===== src/rtl/agu_pkg.sv =====
// Shared AGU definitions; also holds the project width defines (defines.v content) and size encodings.
// Optional build macro: AGU_MISALIGN_EXCP_EN (misaligned ops raise an exception instead of issuing).
`ifndef XLEN
`define XLEN 32
`endif
`ifndef DTCM_ADDR_WIDTH
`define DTCM_ADDR_WIDTH 16
`endif
`ifndef ITAG_WIDTH
`define ITAG_WIDTH 4
`endif
`ifndef AGU_SIZE_B
`define AGU_SIZE_B 2'b00
`endif
`ifndef AGU_SIZE_H
`define AGU_SIZE_H 2'b01
`endif
`ifndef AGU_SIZE_W
`define AGU_SIZE_W 2'b10
`endif

package agu_pkg;
    localparam int unsigned XLEN    = `XLEN;
    localparam int unsigned DTCM_AW = `DTCM_ADDR_WIDTH;
    localparam int unsigned ITAG_W  = `ITAG_WIDTH;
    localparam int unsigned MASK_W  = XLEN / 8;

    localparam logic [1:0] SIZE_B = `AGU_SIZE_B;
    localparam logic [1:0] SIZE_H = `AGU_SIZE_H;
    localparam logic [1:0] SIZE_W = `AGU_SIZE_W;
endpackage


===== src/rtl/agu_align.sv =====
// Combinational lane builder: misalignment detect, forced-aligned low address bits,
// store byte mask and lane-replicated store data.
module agu_align
    import agu_pkg::*;
(
    input  logic [1:0]        addr_lo_i,
    input  logic [1:0]        size_i,
    input  logic [XLEN-1:0]   rs2_i,
    output logic              misalign_o,
    output logic [1:0]        addr_lo_o,
    output logic [MASK_W-1:0] wmask_o,
    output logic [XLEN-1:0]   wdata_o
);
    always_comb begin
        misalign_o = 1'b0;
        addr_lo_o  = addr_lo_i;
        wmask_o    = '1;
        wdata_o    = rs2_i;
        case (size_i)
            SIZE_B: begin
                wmask_o = MASK_W'(1) << addr_lo_i;
                wdata_o = {MASK_W{rs2_i[7:0]}};
            end
            SIZE_H: begin
                // Misaligned halves keep their half-lane; only addr[0] is dropped.
                misalign_o = addr_lo_i[0];
                addr_lo_o  = {addr_lo_i[1], 1'b0};
                wmask_o    = MASK_W'(3) << {addr_lo_i[1], 1'b0};
                wdata_o    = {(MASK_W / 2){rs2_i[15:0]}};
            end
            SIZE_W: begin
                misalign_o = |addr_lo_i;
                addr_lo_o  = 2'b00;
            end
            default: begin
                misalign_o = 1'b1;
                addr_lo_o  = 2'b00;
            end
        endcase
    end
endmodule


===== src/rtl/agu.sv =====
// Address-generation stage: forms rs1+imm, registers one LSU command and counts outstanding commands.
// Build option AGU_MISALIGN_EXCP_EN diverts misaligned ops into an exception register.
module agu
    import agu_pkg::*;
#(
    parameter int unsigned OUTS_DEPTH = 2
) (
    input  logic              clk,
    input  logic              rst_n,
    input  logic              agu_i_valid,
    output logic              agu_i_ready,
    input  logic              agu_i_read,
    input  logic [XLEN-1:0]   agu_i_rs1,
    input  logic [XLEN-1:0]   agu_i_rs2,
    input  logic [XLEN-1:0]   agu_i_imm,
    input  logic [1:0]        agu_i_size,
    input  logic              agu_i_usign,
    input  logic [ITAG_W-1:0] agu_i_itag,
    output logic              agu_cmd_valid,
    input  logic              agu_cmd_ready,
    output logic              agu_cmd_read,
    output logic [DTCM_AW-1:0] agu_cmd_addr,
    output logic [XLEN-1:0]   agu_cmd_wdata,
    output logic [MASK_W-1:0] agu_cmd_wmask,
    output logic [ITAG_W-1:0] agu_cmd_itag,
    output logic              agu_cmd_usign,
    output logic [1:0]        agu_cmd_size,
    input  logic              agu_rsp_valid,
    output logic              agu_rsp_ready,
    output logic              agu_excp_valid,
    input  logic              agu_excp_ready,
    output logic [XLEN-1:0]   agu_excp_addr,
    output logic [ITAG_W-1:0] agu_excp_itag
);
    localparam int unsigned OUTS_CNT_W = $clog2(OUTS_DEPTH + 1);

    logic [XLEN-1:0]       sum;
    logic                  misalign;
    logic [1:0]            addr_lo;
    logic [MASK_W-1:0]     lane_mask;
    logic [XLEN-1:0]       lane_data;
    logic                  accept, issue, cmd_hs, rsp_take, excp_valid;
    logic [OUTS_CNT_W:0]   occupancy;

    logic                  cmd_valid_q, cmd_valid_d;
    logic                  cmd_read_q, cmd_usign_q;
    logic [DTCM_AW-1:0]    cmd_addr_q;
    logic [XLEN-1:0]       cmd_wdata_q;
    logic [MASK_W-1:0]     cmd_wmask_q;
    logic [ITAG_W-1:0]     cmd_itag_q;
    logic [1:0]            cmd_size_q;
    logic [OUTS_CNT_W-1:0] cnt_q, cnt_d;

    assign sum = agu_i_rs1 + agu_i_imm;

    agu_align u_align (
        .addr_lo_i  (sum[1:0]),
        .size_i     (agu_i_size),
        .rs2_i      (agu_i_rs2),
        .misalign_o (misalign),
        .addr_lo_o  (addr_lo),
        .wmask_o    (lane_mask),
        .wdata_o    (lane_data)
    );

    // A pending command that has not yet handshaken still counts toward the limit.
    assign occupancy   = (OUTS_CNT_W + 1)'(cnt_q) + (OUTS_CNT_W + 1)'(cmd_valid_q);
    assign agu_i_ready = (~cmd_valid_q | agu_cmd_ready)
                       & (occupancy < (OUTS_CNT_W + 1)'(OUTS_DEPTH))
                       & (~excp_valid | agu_excp_ready);
    assign accept      = agu_i_valid & agu_i_ready;
    assign cmd_hs      = cmd_valid_q & agu_cmd_ready;
    assign rsp_take    = agu_rsp_valid & (cnt_q != '0);

`ifdef AGU_MISALIGN_EXCP_EN
    logic              excp_valid_q, excp_valid_d;
    logic [XLEN-1:0]   excp_addr_q;
    logic [ITAG_W-1:0] excp_itag_q;

    assign issue = accept & ~misalign;

    always_comb begin
        excp_valid_d = excp_valid_q;
        if (accept && misalign) begin
            excp_valid_d = 1'b1;
        end else if (agu_excp_ready) begin
            excp_valid_d = 1'b0;
        end
    end

    always_ff @(posedge clk or negedge rst_n) begin
        if (!rst_n) begin
            excp_valid_q <= 1'b0;
            excp_addr_q  <= '0;
            excp_itag_q  <= '0;
        end else begin
            excp_valid_q <= excp_valid_d;
            if (accept && misalign) begin
                excp_addr_q <= sum;
                excp_itag_q <= agu_i_itag;
            end
        end
    end

    assign excp_valid    = excp_valid_q;
    assign agu_excp_addr = excp_addr_q;
    assign agu_excp_itag = excp_itag_q;
`else
    logic unused_excp;

    assign issue         = accept;
    assign excp_valid    = 1'b0;
    assign agu_excp_addr = '0;
    assign agu_excp_itag = '0;
    assign unused_excp   = ^{misalign, sum[XLEN-1:DTCM_AW]};
`endif

    assign agu_excp_valid = excp_valid;

    always_comb begin
        cmd_valid_d = cmd_valid_q;
        if (issue) begin
            cmd_valid_d = 1'b1;
        end else if (cmd_hs) begin
            cmd_valid_d = 1'b0;
        end
    end

    always_comb begin
        cnt_d = cnt_q;
        case ({cmd_hs, rsp_take})
            2'b10:   cnt_d = cnt_q + 1'b1;
            2'b01:   cnt_d = cnt_q - 1'b1;
            default: cnt_d = cnt_q;
        endcase
    end

    always_ff @(posedge clk or negedge rst_n) begin
        if (!rst_n) begin
            cmd_valid_q <= 1'b0;
            cmd_read_q  <= 1'b0;
            cmd_addr_q  <= '0;
            cmd_wdata_q <= '0;
            cmd_wmask_q <= '0;
            cmd_itag_q  <= '0;
            cmd_usign_q <= 1'b0;
            cmd_size_q  <= '0;
            cnt_q       <= '0;
        end else begin
            cmd_valid_q <= cmd_valid_d;
            cnt_q       <= cnt_d;
            if (issue) begin
                cmd_read_q  <= agu_i_read;
                cmd_addr_q  <= {sum[DTCM_AW-1:2], addr_lo};
                cmd_wdata_q <= lane_data;
                cmd_wmask_q <= agu_i_read ? '0 : lane_mask;
                cmd_itag_q  <= agu_i_itag;
                cmd_usign_q <= agu_i_usign;
                cmd_size_q  <= agu_i_size;
            end
        end
    end

    assign agu_cmd_valid = cmd_valid_q;
    assign agu_cmd_read  = cmd_read_q;
    assign agu_cmd_addr  = cmd_addr_q;
    assign agu_cmd_wdata = cmd_wdata_q;
    assign agu_cmd_wmask = cmd_wmask_q;
    assign agu_cmd_itag  = cmd_itag_q;
    assign agu_cmd_usign = cmd_usign_q;
    assign agu_cmd_size  = cmd_size_q;
    assign agu_rsp_ready = 1'b1;

`ifndef SYNTHESIS
    always @(posedge clk) begin
        if (rst_n) begin
            assert (!(agu_rsp_valid && cnt_q == '0))
                else $warning("agu: agu_rsp_valid with no outstanding command, ignored");
        end
    end
`endif
endmodule


===== config.mk =====
export PLATFORM = ihp-sg13g2
export DESIGN_NAME = agu
export DESIGN_NICKNAME = d
export VERILOG_FILES = /design/src/rtl/agu_pkg.sv /design/src/rtl/agu_align.sv /design/src/rtl/agu.sv
export SDC_FILE = /design/constraint.sdc
export NUM_CORES = 1
export LEC_CHECK = 0
export ABC_AREA = 0
export BUFFER_PORTS_ARGS = -buffer_cell sg13g2_buf_1
export CAP_MARGIN = 10
export CORE_ASPECT_RATIO = 0.5
export CORE_UTILIZATION = 48
export DETAILED_ROUTE_END_ITERATION = 10
export GPL_TIMING_DRIVEN = 0
export PLACE_DENSITY = 0.92
export SETUP_SLACK_MARGIN = 0.02
export SKIP_CTS_REPAIR_TIMING = 1
export SLEW_MARGIN = 20
export SYNTH_ARGS = -nofsm -noshare
export SYNTH_HDL_FRONTEND = slang
export SYNTH_HIERARCHICAL = 1
export SYNTH_SLANG_ARGS = --single-unit

===== constraint.sdc =====
create_clock -name clk -period 1.9 [get_ports clk]
set_input_delay 0.19 -clock clk [delete_from_list [all_inputs] [get_ports clk]]
set_output_delay 0.19 -clock clk [all_outputs]
set_load 0.02 [all_outputs]

[Word level (Yosys, flattened, before mapping)]
Index checks and enable logic that the tools add are counted.
Operators by class
  $add $sub $neg: 4
  order comparisons: 1
  equal/unequal tests: 3
  shifts and indexed selects: 2
  muxes and demuxes: 7
  bitwise gates (word level): 6
  reduce and logical (&&, ||, !) cells: 4
Operator list (number)
  case mux 32 bit (2 select lines): 1
  adder 16 bit: 1
  case mux 2 bit (2 select lines): 2
  case mux 4 bit (2 select lines): 1
  nonzero test 2 bit: 3
  bitwise AND 1 bit: 4
  == test 2 x 1 -> 1 bit, second input constant: 2
  2-to-1 mux 4 bit: 1
  left shift 1 x 2 -> 4 bit, first input constant: 1
  left shift 2 x 2 -> 4 bit, first input constant: 1
  adder 2 x 1 -> 3 bit: 1
  less-than comparator 3 x 2 -> 1 bit, second input constant: 1
  adder 2 x 1 -> 2 bit, second input constant: 1
  == test 2 bit, second input constant: 1
  logical NOT 2 bit: 1
  2-to-1 mux 1 bit: 2
  subtractor 2 x 1 -> 2 bit, second input constant: 1
  inverter 1 bit: 1
  OR 1 bit: 1
Word-level totals
  register bits after elaboration: 63
  bits of input ports: 110

[Depth between registers and ports, before layout]
Gate-level depths: netlist (run 1).
  word-level depth: 5
  gate-level depth with buffers: 9

[Hierarchy]
The synthesis (run 1) kept the hierarchy.
Modules (own cells, without submodules)
  agu: times used 1, cells an instance 317, area an instance 5826.0 µm², sequential area each 3086.3 µm²
  agu_align: times used 1, cells an instance 58, area an instance 814.6 µm², sequential area each 0.0 µm²

[Worst setup path before layout (run 1)]
Ideal clock, no wire load.
  path kind: input-to-reg
  start: in agu_i_rs1[1]
  end: reg cmd_addr_q[15], in the netlist agu_cmd_addr[15]
  data arrival time: 1.366 ns
  slack: 0.413 ns
  stages on the path: 9
  path through: or2_1 -> a221oi_1 -> nor2b_2 -> nor4_1 -> nor4_1 -> nor3_2 -> a21oi_2 -> a221oi_1 -> nand3b_1
On the way
  cells in the longest elaborated chain, start to end: 1
RTL lines
  from (decl): RTL line agu.sv:13  | input logic [XLEN-1:0] agu_i_rs1,
  adder 16 bit: RTL line agu.sv:54  | assign sum = agu_i_rs1 + agu_i_imm;
  to (signal assigned): RTL line agu.sv:154  | cmd_addr_q <= {sum[DTCM_AW-1:2], addr_lo};
  to (decl): RTL line agu.sv:47  | logic [DTCM_AW-1:0] cmd_addr_q;
No other way between the ends.
A chain may end at the register's enable or synchronous reset.

[Final worst setup path (run 1)]
  start: reg cnt_q[0]
  end: reg cmd_addr_q[3], in the netlist agu_cmd_addr[3]
On the way
  cells in the longest elaborated chain, start to end: 4
RTL lines
  from (decl): RTL line agu.sv:52  | logic [OUTS_CNT_W-1:0] cnt_q, cnt_d;
  from (signal assigned): RTL line agu.sv:151  | cnt_q <= cnt_d;
  adder 2 x 1 -> 3 bit: RTL line agu.sv:67  | assign occupancy = (OUTS_CNT_W + 1)'(cnt_q) + (OUTS_CNT_W + 1)'(cmd_valid_q);
  less-than comparator 3 x 2 -> 1 bit: RTL line agu.sv:69  | & (occupancy < (OUTS_CNT_W + 1)'(OUTS_DEPTH))
  bitwise AND 1 bit: RTL line agu.sv:69
  bitwise AND 1 bit: RTL line agu.sv:71  | assign accept = agu_i_valid & agu_i_ready;
No other way between the ends.

==> metrics, run 1 <==
critical path class flop to flop; CP Depth 9; critical path launch point type flop; gp weighted congestion 0.575; total power 6.13 mW; share of cells above drive strength 1 0.0427; Clock Latency Late Sink 0.29 ns; Top delay family on crit path buffers and inverters; Worst Max-Slew Pin Slew 0.385 ns; largest net degree at the start of global routing 17; reg-to-reg critical path endpoint agu_cmd_addr[3]; CP peak stage delay 0.24 ns; Worst Hold Class input pin to flop; H-tree Lvls 4; Final Hold Vio Count 0; TAP cells 0; Starting DRT DRC Count 161; post-layout min period 1.62 ns; WL Metal4 430 um; P per Cell Area 697 nW/um^2; DRC viols 0; layout filler cell count 621; Final ANT Viol Nets 0; violated checks max-fanout violations; worst-path cell chain nand2b_1 > a21oi_1 > nand2_1 > buf_1 > buf_1 > buf_2 > buf_1 > buf_1 > o21ai_1; Max Freq 616 MHz; critical path endpoint agu_cmd_addr[3]; Synth Area per Inst 17.8 um^2; worst vdd ir 0.00971 V; Clock Pin Slew Worst Setup and Hold Paths 0.03 ns; # diodes 0; Post-Syn Instances 371; R2R Path Start cnt_q[0]; die span in x 201 um; Die ar. 23700 um^2; Die Ht 118 um; critical path's slowest cell dfrbpq_1; number of iterations in the first detailed-routing pass 4; R2R depth 9; Worst EP arrival 1.78 ns; antenna violations before repair 0; num rows 21; Final period util 0.855; hold slack final 0.0877 ns; fin nets 697; leakage 338 nW; wire length on Metal2 9360 um; Finish-stage setup viols 0; Layout Skew 0.00489 ns; status complete, but fails checks; Metal3 WL 6340 um; GRT Util Overall 0.0915; Detailed Route WL 16200 um; Final Max Tran Viols 0; maximum clock path buffer count 2; vias in the first global route 3308; max-fanout violation count 1; Post-Syn Area 6610 um^2; vias post-DR 3177; Routed WL per cell 27.6 um; reg2reg setup slack 0.28 ns; Crit Path Max Fanout 8; YS warnings 4; first-pass GRT wire length 24100 um; WP buf/inv 5; Worst setup EP type flop; RSZ-0062 raised after global routing no; CTS buffer count 17; Sink Count 63; total gr overflow 0; root buf cell buf_8; # IOs 210; P&R area growth vs syn 33.1%; Critical Path RT 2.06 ns; Max-cap violations 0; initial core utilization 0.503; Crit path top cell by count buf_1; CP Launch Point cnt_q[0]; Port Buffer Count 138; Core Area 13100 um^2; max_slew headroom 0.846; detailed placement HPWL 13100 um; CTS tree built; Avg Vias per Cell 5.42
-- flip-flops by register name, summed over array words and instances, names as in the netlist --
| register | flops |
|---|---|
| agu_cmd_addr | 16 |
| agu_cmd_itag | 4 |
| agu_cmd_read | 1 |
| agu_cmd_size | 2 |
| agu_cmd_usign | 1 |
| agu_cmd_valid | 1 |
| agu_cmd_wdata | 32 |
| agu_cmd_wmask | 4 |
| cnt_q | 2 |
-- power by group --
part	internal [mW]	switching (mW)
Sequential	2.60	0.212
Combinational	0.648	0.939
Clock	1.26	0.470
Total	4.51	1.62
-- layer usage --
| layer | global-route usage | part of all wire | up-vias |
|---|---|---|---|
| Metal1 | - | - | 1669 |
| Metal2 | 0.241 | 0.58 | 1427 |
| Metal3 | 0.133 | 0.39 | 78 |
| Metal4 | 0.00358 | 0.027 | 3 |
| Metal5 | 0 | 0.0015 | - |
-- metrics by stage --
stage                     setup TNS [ns]  setup WS, ns  area [um^2]  cells   util
final                                  0         0.276         8800    586  0.669
after global routing                   0         0.125         8800    586  0.669
after CTS                              0         0.180         8790    586  0.669
after detailed placement               0         0.123         8040    568  0.612
after global placement            -0.278       -0.0107         7870    545  0.599
after floorplan                        0         0.413         6870    407      -
-- worst min path at each step --
| stage | to | startpoint | cells after the start |
|---|---|---|---|
| 6_report | agu_cmd_itag[3] | agu_i_itag[3] | 2 |
| 5_1_grt | agu_cmd_itag[3] | agu_i_itag[3] | 2 |
| 4_1_cts | agu_cmd_itag[3] | agu_i_itag[3] | 2 |
| 3_5_place_dp | agu_cmd_addr[11] | agu_cmd_addr[11] | 2 |
| 3_3_place_gp | agu_cmd_addr[11] | agu_cmd_addr[11] | 2 |
| 2_1_floorplan | agu_cmd_valid | agu_cmd_ready | 1 |
-- placed cells by master (no fill, tap or decap), drive strengths merged --
| cell type | count |
|---|---|
| nand3b | 1 |
| and2 | 3 |
| nand2b | 10 |
| a21oi | 10 |
| nor2 | 21 |
| mux2 | 74 |
| a22oi | 1 |
| tielo | 37 |
| o21ai | 30 |
| nor4 | 6 |
| nand3 | 6 |
| a221oi | 3 |
| a21o | 8 |
| inv | 7 |
| xor2 | 12 |
| and3 | 1 |
| xnor2 | 19 |
| nand2 | 29 |
| tiehi | 1 |
| buf | 236 |
| dfrbpq | 63 |
| nor3 | 3 |
| nor2b | 3 |
| or2 | 2 |
-- layout make-up --
type	count	area [um^2]	area share
clock buffers	17	749	0.0852
plain buffers	58	446	0.0507
inverters	6	32.7	0.00371
repair buffers	161	1170	0.133
flip-flops and latches	63	3090	0.351
clock inverters	1	5.44	0.000619
tie cells	38	276	0.0314
multi-input cells	242	3030	0.344
(Power assumes the default switching activity.)
==> inputs of run 2 (changes only) <==
Settings changed: CORE_ASPECT_RATIO 0.5 to 1.1.
==> run 2 against run 1 <==
Effect of this change: the flow still finishes with violations (max-fanout violations); worst setup slack improved by 0.029 ns; clock power fell by 42%; sequential cell count did not move; power fell by 12%; critical path depth did not move; register-to-register slack improved by 0.03 ns; critical path type unchanged; largest power group unchanged; highest routed layer is now Metal4.
==> metrics, run 2 (synthesis results as in run 1) <==
GRT Util Overall 0.0965; Avg Vias per Cell 5.36; share of cells above drive strength 1 0.0410; Finish-stage setup viols 0; Layout Skew 0.00336 ns; initial core utilization 0.491; Worst Max-Slew Pin Slew 0.384 ns; Die ar. 23200 um^2; Critical Path RT 2.11 ns; reg-to-reg critical path endpoint agu_cmd_addr[6]; root buf cell buf_4; R2R Path Start cnt_q[0]; TAP cells 0; critical path class flop to flop; num rows 32; most frequent cells in the layout buf_1 (216), mux2_1 (74), dfrbpq_1 (63), tielo (37), o21ai_1 (30); reg2reg setup slack 0.30 ns; Final ANT Viol Nets 0; Crit Path Max Fanout 8; Max Freq 627 MHz; maximum clock path buffer count 2; Worst Hold Class input pin to flop; Final Max Tran Viols 0; Clock Latency Late Sink 0.33 ns; Sink Count 63; CTS tree built; violated checks max-fanout violations; Routed WL per cell 27.7 um; commonest non-fill, non-tap cell in the layout buf_1; largest net degree at the start of global routing 17; RSZ-0062 raised after global routing no; # IOs 210; max reg flops 32; worst hold path endpoint agu_cmd_itag[0]; Final Hold Vio Count 0; vias in the first global route 3414; final core utilization 0.626; max_slew headroom 0.847; CTS buffer count 17; hold_sp agu_i_itag[0]; total gr overflow 0; worst vdd ir 0.00727 V; max-fanout violation count 1; Final period util 0.840; hold slack final 0.0460 ns; detailed placement HPWL 13500 um; Core Area 13500 um^2; # diodes 0; Max-cap violations 0; Starting DRT DRC Count 180; P per Cell Area 638 nW/um^2; Detailed Route WL 16300 um; leakage 375 nW; H-tree Lvls 4; first-pass GRT wire length 24200 um; WHS Path Cells 2; die span in x 147 um; Clock Pin Slew Worst Setup and Hold Paths 0.03 ns; R2R depth 9; Die Ht 158 um; Sum Neg Setup Slack 0 ns; post-layout min period 1.60 ns; status complete, but fails checks; critical path launch point type flop; gp weighted congestion 0.590; fin nets 697; Port Buffer Count 138; antenna violations before repair 0; P&R area growth vs syn 27.6%; vias post-DR 3140; number of iterations in the first detailed-routing pass 4; Worst setup EP type flop; Worst EP arrival 1.80 ns; Placed Instance Area 8040 um^2; Final Cell Area 8440 um^2; DRC viols 0
-- run 2: through the flow --
step	power, mW	cells	setup WS [ns]
CTS	5.43	586	0.232
floorplan	3.77	407	0.413
detailed placement	4.41	568	0.0754
finish	5.38	586	0.304
global placement	4.32	545	-0.00223
global route	5.65	586	0.0849
-- run 2: worst max-delay path, cell delays in order, from the launching register on --
cell and delay [ns]:
dfrbpq_1 0.22, nand2b_1 0.09, a21oi_1 0.12, nand2_1 0.06, buf_1 0.15, buf_1 0.14, buf_1 0.22, buf_1 0.16
buf_1 0.19, o21ai_1 0.10
-- run 2: worst max path at each step --
| stage | cells past startpoint | end | slack [ns] | startpoint |
|---|---|---|---|---|
| final | 9 | agu_cmd_addr[6] | 0.30 | cnt_q[0] |
| after CTS | 9 | agu_cmd_addr[6] | 0.23 | cnt_q[0] |
| after global placement | 1 | agu_cmd_addr[10] | -0.002 | rst_n |
| after global routing | 9 | agu_cmd_addr[6] | 0.08 | cnt_q[0] |
| after detailed placement | 10 | agu_cmd_addr[15] | 0.08 | agu_i_rs1[1] |
| after floorplan | 9 | agu_cmd_addr[15] | 0.41 | agu_i_rs1[1] |
-- run 2: final cells by class --
type / count / area (um^2)
Timing Repair Buffer: 161 / 1170
Clock buffer: 17 / 392
Tie cell: 38 / 276
Sequential cell: 63 / 3090
Buffer: 58 / 446
Inverter: 6 / 32.7
Fill cell: 654 / 5030
Clock inverter: 1 / 5.44
Multi-Input combinational cell: 242 / 3030
-- run 2: power by group --
part | internal (mW) | switching, mW
clock network | 0.635 | 0.370
registers | 2.60 | 0.193
logic | 0.647 | 0.941
-- run 2: metal layers --
metal / track usage / part of all wire / routed length (um) / up-vias
Metal2: 0.245 / 0.52 / 8400 / 1396
Metal1: - / - / - / 1682
Metal4: 0.00822 / 0.034 / 555 / 0
Metal3: 0.147 / 0.45 / 7290 / 62
Metal5: 0 / 0 / 0 / -
==> inputs of run 3 (changes only) <==
Settings changed: ABC_AREA 0 to 1.
Clock period 1.9 ns to 1.5 ns, I/O delays scaled along.
==> run 3 against run 2 <==
Effect of this change: the run still ends with max-fanout violations unresolved; hold slack worse by 0.034 ns; first-iteration DRC count down 14%; power up 33%; sequential power up 31%; combinational power up 43%; non-clock buffer count up 10; die area about the same; sequential cell count unchanged; register-to-register slack worse by 0.06 ns; clock skew down 0.0015 ns; clock power up 26%; critical endpoint is now agu_cmd_addr[14]; largest cell class unchanged; largest power group unchanged.
==> metrics, run 3 <==
status complete, but fails checks; violated checks max-fanout violations; Synth Area per Inst 16.1 um^2; maximum clock path buffer count 2; sequential standard cell area 3090 um^2; Detailed Route WL 15900 um; Worst Hold Class input pin to flop; worst vdd ir 0.0173 V; fin nets 745; worst hold path endpoint agu_cmd_itag[1]; commonest non-fill, non-tap cell in the layout buf_1; antenna violations before repair 0; Die ar. 23200 um^2; WHS Path Cells 2; worst-path cell chain buf_1 > nand2_2 > o21ai_1 > nand2_1 > nand2_2 > nand2_2 > nand3_1 > nand3_1 > nand2_2 > nand2_2 > nand2_2 > nand2_2 > nand2_2 > nand3_1 > nand2_2 > nand3_1 > nand2_2 > nand2_2 > nand2_2 > nand3_1 > nand2_1; Final Cell Area 8540 um^2; number of iterations in the first detailed-routing pass 4; Die Ht 158 um; max reg flops 32; detailed placement HPWL 13200 um; Starting DRT DRC Count 155; Critical Path RT 1.72 ns; hold_sp agu_i_itag[1]; Worst setup EP type flop; Routed WL per cell 25.1 um; Avg Vias per Cell 5.15; most frequent cells in the layout buf_1 (218), nand2_1 (65), dfrbpq_1 (63), mux2_1 (49), tielo (37); Crit path top cell by count nand2_2; Post-Syn Instances 410; Final ANT Viol Nets 0; Sink Count 63; hold slack final 0.0117 ns; critical path class input pin to flop; CTS tree built; Max-cap violations 0; leakage 369 nW; largest net degree at the start of global routing 17; CTS buffer count 17; Multi-input gate area 2670 um^2; reg-to-reg critical path endpoint agu_cmd_wdata[19]; die span in x 147 um; share of cells above drive strength 1 0.0694; Layout Skew 0.00188 ns; max_slew headroom 0.896; RSZ-0062 raised after global routing no; initial core utilization 0.491; critical path's slowest cell o21ai_1; Clock Latency Late Sink 0.33 ns; Worst EP arrival 1.57 ns; P&R area growth vs syn 29.2%; Port Buffer Count 138; layout filler cell count 676; # IOs 210; root buf cell buf_4; total gr overflow 0; Final period util 0.900; worst setup margin 0.150 ns; H-tree Lvls 4; num rows 32; Post-Syn Area 6610 um^2; R2R depth 8; post-layout min period 1.35 ns; P per Cell Area 841 nW/um^2; CP peak stage delay 0.14 ns; Placed Instance Area 8050 um^2; Crit Path Max Fanout 3; # diodes 0; GRT Util Overall 0.0933; Final Max Tran Viols 0; Core Area 13500 um^2; first-pass GRT wire length 23500 um; Worst Max-Slew Pin Slew 0.261 ns; R2R Path Start cnt_q[0]; YS warnings 4; Final Hold Vio Count 0; CP Launch Point agu_i_imm[0]; vias post-DR 3262; Clock Pin Slew Worst Setup and Hold Paths 0.03 ns; vias in the first global route 3298; Finish-stage setup viols 0; worst slack, placed -0.215 ns; Sum Neg Setup Slack 0 ns; Max Freq 741 MHz; TAP cells 0; total power 7.18 mW; reg2reg setup slack 0.24 ns; max-fanout violation count 1; gp weighted congestion 0.577; critical path launch point type input pin; DRC viols 0
run 3: metrics by stage:
step                      utilization  cells
after floorplan                     -    446
after global placement          0.584    584
after detailed placement        0.597    608
after CTS                       0.627    626
after global routing            0.634    634
final                           0.634    634
run 3: layout make-up:
type	instances	area share
plain buffers	59	0.0701
clock buffers	17	0.0459
clock inverters	1	0.000638
inverters	37	0.0276
multi-input cells	249	0.313
flip-flops and latches	63	0.362
tie cells	38	0.0323
repair buffers	170	0.149
run 3: how the worst max path moves through the flow:
stage                  endpoint  slack, ns  depth (start not counted)
2_1_floorplan  agu_cmd_addr[14]       0.07                         20
3_3_place_gp   agu_cmd_addr[15]      -0.37                          1
3_5_place_dp   agu_cmd_addr[14]      -0.21                         21
4_1_cts        agu_cmd_addr[14]       0.13                         21
5_1_grt        agu_cmd_addr[14]       0.02                         21
6_report       agu_cmd_addr[14]       0.15                         21
run 3: worst max-delay path, delay by kind of cell:
| family | cells | cell delay, ns |
|---|---|---|
| simple gates | 19 | 1.20 |
| compound gates | 1 | 0.14 |
| buf+inv | 1 | 0.08 |
run 3: report_power, final:
part / switching (mW) / internal [mW] / total [mW]
clock network: 0.451 / 0.804 / 1.26
registers: 0.271 / 3.39 / 3.66
logic: 1.30 / 0.962 / 2.27
run 3: routing by layer:
layer   GRT usage  wire length (um)  up-vias  part of all wire
Metal3      0.151              7450       88              0.47
Metal5          0                 1        -          0.000063
Metal2      0.232              7990     1425              0.50
Metal4    0.00144               482        2             0.030
Metal1          -                 -     1747                 -
